===== config.mk =====
export PLATFORM = asap7
export DESIGN_NAME = bus_datos_rtc
export DESIGN_NICKNAME = d
export VERILOG_FILES = /design/src/rtl/bus_datos_rtc.sv
export SDC_FILE = /design/constraint.sdc
export NUM_CORES = 1
export LEC_CHECK = 0
export BUFFER_PORTS_ARGS = -buffer_cell BUFx2_ASAP7_75t_R
export CAP_MARGIN = 25
export CORE_UTILIZATION = 54
export CORNER = WC
export DETAILED_ROUTE_END_ITERATION = 12
export PLACE_DENSITY_LB_ADDON = 0.1
export SETUP_SLACK_MARGIN = 2.0
export SYNTH_ARGS = -nofsm -noshare
export SYNTH_HDL_FRONTEND = slang
export SYNTH_SLANG_ARGS = --single-unit

===== constraint.sdc =====
# times in ps, capacitances in fF
create_clock -name reloj -period 530 [get_ports reloj]
set_input_delay 53 -clock reloj [delete_from_list [all_inputs] [get_ports reloj]]
set_output_delay 53 -clock reloj [all_outputs]
set_load 1 [all_outputs]

===== src/rtl/bus_datos_rtc.sv =====
// Data/address path for the RTC multiplexed AD bus.
// Holds the address and write-data registers loaded by PicoBlaze, drives them
// onto the bus under a turnaround FSM, and captures read data on LE rising.
module bus_datos_rtc #(
  parameter logic [7:0] ADDR_PORT   = 8'h02,
  parameter logic [7:0] DATA_PORT   = 8'h03,
  parameter logic [7:0] READ_PORT   = 8'h04,
  parameter logic [7:0] STATUS_PORT = 8'h05
) (
  input  logic       reloj,
  input  logic       resetM,
  input  logic       write_strobe,
  input  logic       read_strobe,
  input  logic [7:0] port_id,
  input  logic [7:0] out_port,
  output logic [7:0] in_port,
  input  logic       CS,
  input  logic       RD,
  input  logic       WR,
  input  logic       A_D,
  input  logic       LE,
  input  logic [7:0] dato_in,
  output logic [7:0] dato_out,
  output logic       dato_oe,
  output logic       dato_listo,
  output logic       error_bus
);

  typedef enum logic [2:0] {REPOSO, DIR, ESC, LEC, GIRO} estado_t;

  estado_t    state, state_nx;
  logic [7:0] dir_reg, wr_reg, rd_reg;
  logic       le_q;
  logic       captura, lee_dato, err_set, err_clr;
  logic [7:0] status;

  // RD and WR low together with CS low is a bus conflict, whatever the state
  assign err_set  = ~CS & ~RD & ~WR;
  assign err_clr  = write_strobe & (port_id == STATUS_PORT) & out_port[1];
  // only an LE rising edge while we are listening counts as read data
  assign captura  = (state == LEC) & LE & ~le_q;
  assign lee_dato = read_strobe & (port_id == READ_PORT);
  assign status   = {6'b0, error_bus, dato_listo};

  // state register
  always_ff @(posedge reloj) begin
    if (resetM) state <= REPOSO;
    else        state <= state_nx;
  end

  // next state: a direction change out of LEC, DIR or ESC goes through one
  // GIRO cycle so the block and the RTC never drive the bus together.
  // GIRO itself never matches the turnaround conditions, so it lasts one cycle.
  always_comb begin
    state_nx = state;
    if (CS)                state_nx = REPOSO;
    else if (~RD & ~WR)    state_nx = REPOSO;
    else if (~A_D & RD)    state_nx = (state == LEC) ? GIRO : DIR;
    else if (A_D & ~WR)    state_nx = (state == LEC) ? GIRO : ESC;
    else if (~RD)          state_nx = (state == DIR || state == ESC) ? GIRO : LEC;
    else if (state == GIRO) state_nx = REPOSO;
  end

  // bus drive decoded from the registered state only
  always_comb begin
    dato_oe  = 1'b0;
    dato_out = 8'h00;
    case (state)
      DIR:     begin dato_oe = 1'b1; dato_out = dir_reg; end
      ESC:     begin dato_oe = 1'b1; dato_out = wr_reg;  end
      default: begin dato_oe = 1'b0; dato_out = 8'h00;   end
    endcase
  end

  // PicoBlaze-loaded address and write-data registers
  always_ff @(posedge reloj) begin
    if (resetM) begin
      dir_reg <= 8'h00;
      wr_reg  <= 8'h00;
    end else if (write_strobe) begin
      if (port_id == ADDR_PORT) dir_reg <= out_port;
      if (port_id == DATA_PORT) wr_reg  <= out_port;
    end
  end

  // read capture; a capture beats a simultaneous READ_PORT read
  always_ff @(posedge reloj) begin
    if (resetM) begin
      le_q       <= 1'b0;
      rd_reg     <= 8'h00;
      dato_listo <= 1'b0;
    end else begin
      le_q <= LE;
      if (captura) begin
        rd_reg     <= dato_in;
        dato_listo <= 1'b1;
      end else if (lee_dato) begin
        dato_listo <= 1'b0;
      end
    end
  end

  // sticky conflict flag; a new conflict beats a simultaneous clear
  always_ff @(posedge reloj) begin
    if (resetM)       error_bus <= 1'b0;
    else if (err_set) error_bus <= 1'b1;
    else if (err_clr) error_bus <= 1'b0;
  end

  // registered read mux back to PicoBlaze
  always_ff @(posedge reloj) begin
    if (resetM)                      in_port <= 8'h00;
    else if (port_id == READ_PORT)   in_port <= rd_reg;
    else if (port_id == STATUS_PORT) in_port <= status;
    else                             in_port <= 8'h00;
  end

endmodule

==> flow_summary.ini, run 1 <==
[power]
p_comb_share_pct = 8.7
power.total_mw = 0.133
clockPowerShare_pct = 40.3
power.leakage_nw = 385
swShare_pct = 21.9
p_int_mw = 0.104
p_switching_mw = 0.0292
seq_power_share_pct = 51.0
power.density_mw_per_mm2 = 4290
ir_worst_vdd_v = 0.00164

[final_layout]
drive_gt1_share_pct = 39.2
final_area_sq_um = 31.0
seq_area_sq_um = 11.1
syn_to_final_growth_pct = 9.13
fillers = 288
n_antenna_cell = 0
multi_input_area_sq_um = 12.1
final_nets = 277
stdcell_count = 297

[floorplanning]
start_util_pct = 56.4
rows = 26
core_area_sq_um = 50.4
die_y_microns = 9.26
ioPinCount = 52
fp.dieArea_sq_um = 85.7
die_w_microns = 9.26

[logic_synthesis]
synth_top_cell_area_share_pct = 39.0
synth_top_area_cell = DFFHQNx1
synthFlopType = DFFHQNx1
yosysWarnings = 1
async_reset_ff_share_pct = 0
synth_cells = 226
synth_area_per_cell_sq_um = 0.126
ys_types = 26
synth.net_count = 259
ys_ff_latch = 38
seq_area_frac_synth_pct = 39.0
syn-cell-area_sq_um = 28.4
synth.area.top_cells = DFFHQNx1 (39%), OA211x2 (11%), BUFx2 (8.2%)

[placement]
gp_congestion = 0.520
placed_cells_incl_taps = 287
io_buffers = 51
dpl_cell_area_sq_um = 29.8
dp_hpwl_microns = 354

[worst_setup_path]
crit_arrival_ps = 440
r2r-end = rd_reg[6]$_SDFFE_PP0P_
crit_type = register to output pin
worstSetupStartpointType = register
endpoint_kind = output pin
reg2reg_depth = 4
cp.required_ps = 477
worstPathMaxFanout = 9
rrSetupSlack_ps = 117
r2r-start = state[2]$_SDFFE_PP0P_

[clock_network]
cts_tree = done
h-tree-depth = 2
clk_latency_ps = 79
cts_buffers = 5
clockBufferDepth = 2
cts_root_buf = BUFx2
cts_num_sinks = 38
hold_buffers = 2
path_clk_slew_ps = 56
cts_resized = 0
cts_setup_buffers = 0

[global_route]
grt_usage_pct = 7.13
grt_pass1_vias = 1722
grt_pass1_wl_microns = 792
grt_max_degree = 26
overflow = 0

[worst_hold_path]
hold_class = input port to register
holdPathStages = 3
min_to = error_bus$_SDFFE_PP0P_
hold_start = CS

[detailed_routing]
drc = 0
drt_pre_antenna_iters = 2
vias = 1911
wl_per_cell_microns = 1.66
drt_iter0_markers = 25
drtAntennaViolNets = 0
vias_per_cell = 6.43
drt-total-wl_microns = 493

[flow_run]
cap_viol_max_count = 0

[sta]
fin_crit_sh_pct = 93.0
final_max_slew_viol_count = 0
max_slew.worst_pin.slew_ps = 217
finClkSkew_ps = 8.38
finalSetupViolations = 0
period_minus_slack_ps = 493
hold_violations = 0
max_slew_margin_pct = 32.2
rsz0062_at_grt = no
max_freq_mhz = 2030
finalSetupTns_ps = 0

[status]
outcome = complete, no violations
cells by family (layout without fill, tap and decap cells):
| group | Yosys count | after routing | synth area share, % |
|---|---|---|---|
| buffers and inverters | 72 | 91 | 18.4 |
| AND/OR/NAND/NOR | 67 | 67 | 21.7 |
| AO/OA/AOI/OAI | 48 | 48 | 20.4 |
| flip-flops | 38 | 38 | 39.0 |
| XOR/XNOR | 1 | 1 | 0.564 |
critical path, stage by stage, from the launching register on:
cell and delay [ps]:
DFFHQNx1 135, INVx1 42, OR3x1 106, OAI22x1 39
BUFx2 39
through the flow:
stage | util [%] | hold slack, ps | setup WS (ps)
2_1_floorplan | - | 63.9 | 123
3_3_place_gp | 59.0 | 81.9 | 95.1
3_5_place_dp | 59.0 | 82.4 | 89.8
4_1_cts | 61.5 | 6.65 | 36.5
5_1_grt | 61.5 | 5.59 | 17.6
6_report | 61.5 | 8.81 | 37.0
routing by layer:
metal	track usage (%)	up-vias	wire length, microns
M1	-	773	-
M5	2.47	0	21
M7	0	-	0
M6	0	0	0
M2	16.1	1003	202
M3	12.6	111	216
M4	3.97	24	52
power by group through the flow:
stage	registers [mW]	logic [mW]	clock network, mW
6_report	0.0679	0.0116	0.0537
4_1_cts	0.0679	0.0116	0.0541
3_3_place_gp	0.0709	0.0114	0
2_1_floorplan	0.0703	0.00834	0
5_1_grt	0.0680	0.0122	0.0561
3_5_place_dp	0.0709	0.0114	0
cell usage in the layout, fill, tap and decap left out, drive strengths merged:
cell type,synthesis,final
BUF,42,61
DFFHQN,38,38
INV,30,30
OA211,26,26
NAND2,22,22
NOR2,15,15
OR3,12,12
OAI22,8,8
AO21,6,6
OR4,5,5
OR5,5,5
AND2,2,2
AND3,2,2
AND4,2,2
AOI21,2,2
OA22,2,2
OR2,2,2
XOR2,1,1
OAI21,1,1
AOI211,1,1
AO32,1,1
AO221,1,1
synthesized netlist by cell type (3+ instances only):
cell and number:
OR4x1 5, BUFx6f 9, AO21x1 6, OAI22x1 8, NAND2x1 22, OR3x1 12, OA211x2 26, OR5x1 3
NOR2x1 15, DFFHQNx1 38, BUFx2 32, INVx1 30
layout make-up:
| cell class | instances | area share (%) |
|---|---|---|
| Clock buffer | 8 | 3.62 |
| Inverter | 30 | 4.23 |
| Multi-Input combinational cell | 116 | 39.1 |
| Sequential cell | 38 | 35.7 |
| Tap cell | 52 | 4.89 |
| Timing Repair Buffer | 53 | 12.5 |
worst max path at each step:
| stage | start | to | slack, ps | cells after the start |
|---|---|---|---|---|
| 6_report | state[0]$_SDFFE_PP0P_ | dato_out[3] | 37 | 4 |
| 5_1_grt | state[2]$_SDFFE_PP0P_ | dato_out[4] | 18 | 4 |
| 4_1_cts | state[0]$_SDFFE_PP0P_ | dato_out[4] | 37 | 4 |
| 3_5_place_dp | port_id[0] | dir_reg[6]$_SDFFE_PP0P_ | 90 | 5 |
| 3_3_place_gp | port_id[0] | dir_reg[2]$_SDFFE_PP0P_ | 95 | 5 |
| 2_1_floorplan | state[2]$_SDFFE_PP0P_ | rd_reg[6]$_SDFFE_PP0P_ | 123 | 7 |
No activity file was read; power rests on OpenSTA's default activity.
==> run 2: changes to the inputs <==
--- a/config.mk
+++ b/config.mk
@@ -5,11 +5,13 @@
 export SDC_FILE = /design/constraint.sdc
 export NUM_CORES = 1
 export LEC_CHECK = 0
-export BUFFER_PORTS_ARGS = -buffer_cell BUFx2_ASAP7_75t_R
+export BUFFER_PORTS_ARGS = -buffer_cell BUFx4_ASAP7_75t_R
 export CAP_MARGIN = 25
 export CORE_UTILIZATION = 54
 export CORNER = WC
+export CTS_CLUSTER_SIZE = 28
 export DETAILED_ROUTE_END_ITERATION = 12
+export GPL_TIMING_DRIVEN = 1
 export PLACE_DENSITY_LB_ADDON = 0.1
 export SETUP_SLACK_MARGIN = 2.0
 export SYNTH_ARGS = -nofsm -noshare
==> run 2 against run 1 <==
Register-to-register slack worse by 6 ps. Non-clock buffer count stayed put. First-iteration DRC count is 8.0% lower. Final cell count is 0.34% lower. Global-route usage is 0.17 points higher. Critical path depth stayed put. Via count is 2.2% lower. Count of clock-buffer cells in the layout is 2 lower. Worst hold slack better by 2.1 ps. Flip-flop and latch count stayed put.
==> flow_summary.ini, run 2 (same netlist as run 1, synthesis figures left out) <==
[worst_setup_path]
endpoint = dato_out[3]
crit_path_start = state[2]$_SDFFE_PP0P_
r2r-end = rd_reg[4]$_SDFFE_PP0P_
cp.required_ps = 477
reg2reg_depth = 4
crit_arrival_ps = 453
crit_type = register to output pin
worstSetupStartpointType = register
rrSetupSlack_ps = 111
endpoint_kind = output pin
worstPathMaxFanout = 8
r2r-start = state[2]$_SDFFE_PP0P_

[worst_hold_path]
hold_class = input port to register

[clock_network]
h-tree-depth = 2
cts_setup_buffers = 0
hold_buffers = 1
cts_num_sinks = 38
clockBufferDepth = 2
cts_tree = done
cts_root_buf = BUFx2
cts_resized = 0
clk_latency_ps = 78
path_clk_slew_ps = 53
cts_buffers = 5

[sta]
finalSetupViolations = 0
finalSetupTns_ps = 0
hold_violations = 0
max_slew.worst_pin.slew_ps = 218
max_freq_mhz = 1980
period_minus_slack_ps = 506
finClkSkew_ps = 7.57
final_max_slew_viol_count = 0
rsz0062_at_grt = no
fin_crit_sh_pct = 95.4
max_slew_margin_pct = 32.0

[global_route]
overflow = 0
grt_pass1_vias = 1779
grt_usage_pct = 7.30
grt_max_degree = 26
grt_pass1_wl_microns = 809

[floorplanning]
core_area_sq_um = 50.4
start_util_pct = 56.4
ioPinCount = 52
rows = 26
fp.dieArea_sq_um = 85.7
die_w_microns = 9.26
die_y_microns = 9.26

[detailed_routing]
drtAntennaViolNets = 0
vias_per_cell = 6.31
drt-total-wl_microns = 487
drc = 0
drt_pre_antenna_iters = 2
m2_length_microns = 199
wl_per_cell_microns = 1.65
dr_wl_m4_microns = 47
vias = 1869
route.m3.wl_microns = 217
drt_iter0_markers = 23

[power]
power.leakage_nw = 431
power.density_mw_per_mm2 = 3550
ir_worst_vdd_v = 0.00106
power.total_mw = 0.113

[final_layout]
fin_util_pct = 63.4
drive_gt1_share_pct = 38.9
layout_commonest_cell = BUFx4
n_antenna_cell = 0
final_area_sq_um = 31.9
syn_to_final_growth_pct = 12.4
final_nets = 277
fillers = 298
final_cell_mix = BUFx4 (51), DFFHQNx1 (38), INVx1 (30)

[placement]
io_buffers = 51
gp_congestion = 0.521
dpl_cell_area_sq_um = 31.3
dp_hpwl_microns = 349

[status]
outcome = complete, no violations

[flow_run]
cap_viol_max_count = 0
-- run 2: through the flow --
step           hold WS [ps]  setup slack (ps)  instances
3_5_place_dp           82.6              79.5        288
2_1_floorplan          63.9               123        226
6_report               10.9              24.4        296
3_3_place_gp           82.4              84.5        288
4_1_cts                9.00              25.6        296
5_1_grt                2.68              5.35        296
-- run 2: final cells by class --
type	instances	area (sq um)	area share, %
repair buffers	53	5.35	16.8
well taps	52	1.52	4.75
clock buffers	6	0.481	1.51
multi-input cells	116	12.1	38.0
inverters	30	1.31	4.11
flip-flops and latches	38	11.1	34.7
clock inverters	1	0.0729	0.228
-- run 2: how the worst min path moves through the flow --
| stage | cells past startpoint | to | slack, ps | start |
|---|---|---|---|---|
| 4_1_cts | 2 | le_q$_SDFF_PP0_ | 9 | LE |
| 3_3_place_gp | 1 | in_port[5]$_SDFF_PP0_ | 82 | rd_reg[5]$_SDFFE_PP0P_ |
| 3_5_place_dp | 1 | in_port[7]$_SDFF_PP0_ | 83 | rd_reg[7]$_SDFFE_PP0P_ |
| 6_report | 2 | le_q$_SDFF_PP0_ | 11 | LE |
| 2_1_floorplan | 1 | le_q$_SDFF_PP0_ | 64 | LE |
| 5_1_grt | 2 | le_q$_SDFF_PP0_ | 3 | LE |
-- run 2: worst max-delay path, stage by stage (launching register included) --
cell      delay, ps
DFFHQNx1        115
INVx1            55
OR3x1           109
OAI22x1          41
BUFx4            52
-- run 2: power by group --
part           internal (mW)  switching, mW  leakage [nW]
combinational        0.00748        0.00605           327
sequential            0.0670       0.000645          96.1
clock                 0.0109         0.0210          7.66
total                 0.0854         0.0277           431
-- run 2: routing by layer --
layer  share of wire, %  track usage, %  up-vias
M1                    -               -      772
M2                   41            16.6      965
M3                   45            12.7      106
M4                  9.7            3.78       26
M5                  4.5            2.91        0
M6                    0               0        0
M7                    0               0        -
==> run 3: changes to the inputs <==
--- a/config.mk
+++ b/config.mk
@@ -12,6 +12,7 @@
 export CTS_CLUSTER_SIZE = 28
 export DETAILED_ROUTE_END_ITERATION = 12
 export GPL_TIMING_DRIVEN = 1
+export MAX_ROUTING_LAYER = M5
 export PLACE_DENSITY_LB_ADDON = 0.1
 export SETUP_SLACK_MARGIN = 2.0
 export SYNTH_ARGS = -nofsm -noshare
==> run 3 against run 2 <==
Core utilization rose by 1.2 points. Worst setup slack improved by 12 ps. Worst hold slack improved by 0.62 ps. Wire length rose by 0.62%. Count of clock-buffer cells in the layout rose by 2. Clock power rose by 68%. Power rose by 19%. Combinational power barely moved. Non-clock buffer count did not move. Register-to-register slack improved by 7 ps. Global-route usage rose by 2.4 points. Highest routed layer unchanged.
==> flow_summary.ini, run 3 (same netlist as run 1, synthesis figures left out) <==
[worst_setup_path]
crit_arrival_ps = 440
crit_type = register to output pin
endpoint_kind = output pin
cp.required_ps = 477
worstPathMaxFanout = 11
slowest_stage = DFFHQNx1
crit_path_start = state[1]$_SDFFE_PP0P_
r2r-start = state[2]$_SDFFE_PP0P_
cpPeakStageDelay_ps = 141
worstSetupStartpointType = register
cp_top_family = flip-flops
worstPathCellList = INVx1, OR3x1, OAI22x1, BUFx4
cp_num_buf_inv = 2

[clock_network]
h-tree-depth = 2
cts_buffers = 5
path_clk_slew_ps = 52
cts_tree = done
cts_root_buf = BUFx2
clk_latency_ps = 79
clockBufferDepth = 2
cts_setup_buffers = 0
cts_num_sinks = 38

[detailed_routing]
vias = 1876
drt_iter0_markers = 42
drt_pre_antenna_iters = 2
drt-total-wl_microns = 490
wl_per_cell_microns = 1.65
vias_per_cell = 6.32
drc = 0
drtAntennaViolNets = 0

[power]
power.total_mw = 0.135
power.leakage_nw = 444
ir_worst_vdd_v = 0.00165
power.density_mw_per_mm2 = 4160

[global_route]
grtUsagem4_pct = 3.92
overflow = 0
grt.m2_usage_pct = 17.2
grt.busiest_layer = M2
grt_max_degree = 26
grt_usage_pct = 9.65
grt_pass1_wl_microns = 831
use_m3_pct = 13.2
grt_pass1_vias = 1820

[floorplanning]
ioPinCount = 52
die_w_microns = 9.26
core_area_sq_um = 50.4
rows = 26
start_util_pct = 56.4
die_y_microns = 9.26
fp.dieArea_sq_um = 85.7

[placement]
io_buffers = 51
dp_hpwl_microns = 361
gp_congestion = 0.544

[sta]
hold_violations = 0
rsz0062_at_grt = no
finClkSkew_ps = 7.74
final_max_slew_viol_count = 0
max_freq_mhz = 2030
period_minus_slack_ps = 493
fin_crit_sh_pct = 93.1
max_slew.worst_pin.slew_ps = 216
finalSetupTns_ps = 0
max_slew_margin_pct = 32.4
finalSetupViolations = 0

[final_layout]
n_antenna_cell = 0
final_cell_mix = BUFx4 (51), DFFHQNx1 (38), INVx1 (30)
final_nets = 277
layout_commonest_cell = BUFx4
syn_to_final_growth_pct = 14.4
drive_gt1_share_pct = 39.6

[flow_run]
cap_viol_max_count = 0

[status]
outcome = complete, no violations

[worst_hold_path]
hold_start = LE
hold_class = input port to register
==> run 3: worst paths after layout <==
check,to,slack (ps),cells past startpoint
worst max-delay path,dato_out[3],37,4
worst min register to register,in_port[2]$_SDFF_PP0_,81,1
worst min-delay path,le_q$_SDFF_PP0_,12,2
worst max register to register,rd_reg[3]$_SDFFE_PP0P_,118,4
==> run 3: where the power goes <==
part           total [mW]  internal (mW)  switching (mW)
clock              0.0535         0.0312          0.0223
sequential         0.0677         0.0670        0.000645
combinational      0.0139        0.00751         0.00606
total               0.135          0.106          0.0291
==> run 3: final cells by class <==
class,instances,area (sq um)
Fill cell,280,17.9
Sequential cell,38,11.1
Tap cell,52,1.52
Inverter,30,1.31
Multi-Input combinational cell,116,12.1
Clock buffer,8,1.12
Timing Repair Buffer,53,5.35
==> run 3: per-stage QoR <==
stage	utilization, %	cell area (sq um)	setup slack (ps)	hold slack, ps	instances
finish	64.5	32.5	36.8	11.6	297
global route	64.5	32.5	10.6	0.281	297
CTS	64.5	32.5	24.9	8.57	297
detailed placement	62.1	31.3	77.2	82.8	288
global placement	62.1	31.3	84.5	82.4	288
floorplan	-	28.4	123	63.9	226
==> run 3: repair_timing <==
action | CTS | global route
endpoints found under the setup margin | 0 | 1
hold buffers | 1 | 0
gates resized for setup | 0 | 1
endpoints found under the hold margin | 1 | 0
==> run 3: per-layer routing <==
| layer | up-vias | wire (microns) |
|---|---|---|
| M6 | 0 | 0 |
| M5 | 0 | 19 |
| M1 | 773 | - |
| M7 | - | 0 |
| M2 | 983 | 214 |
| M4 | 28 | 41 |
| M3 | 92 | 215 |
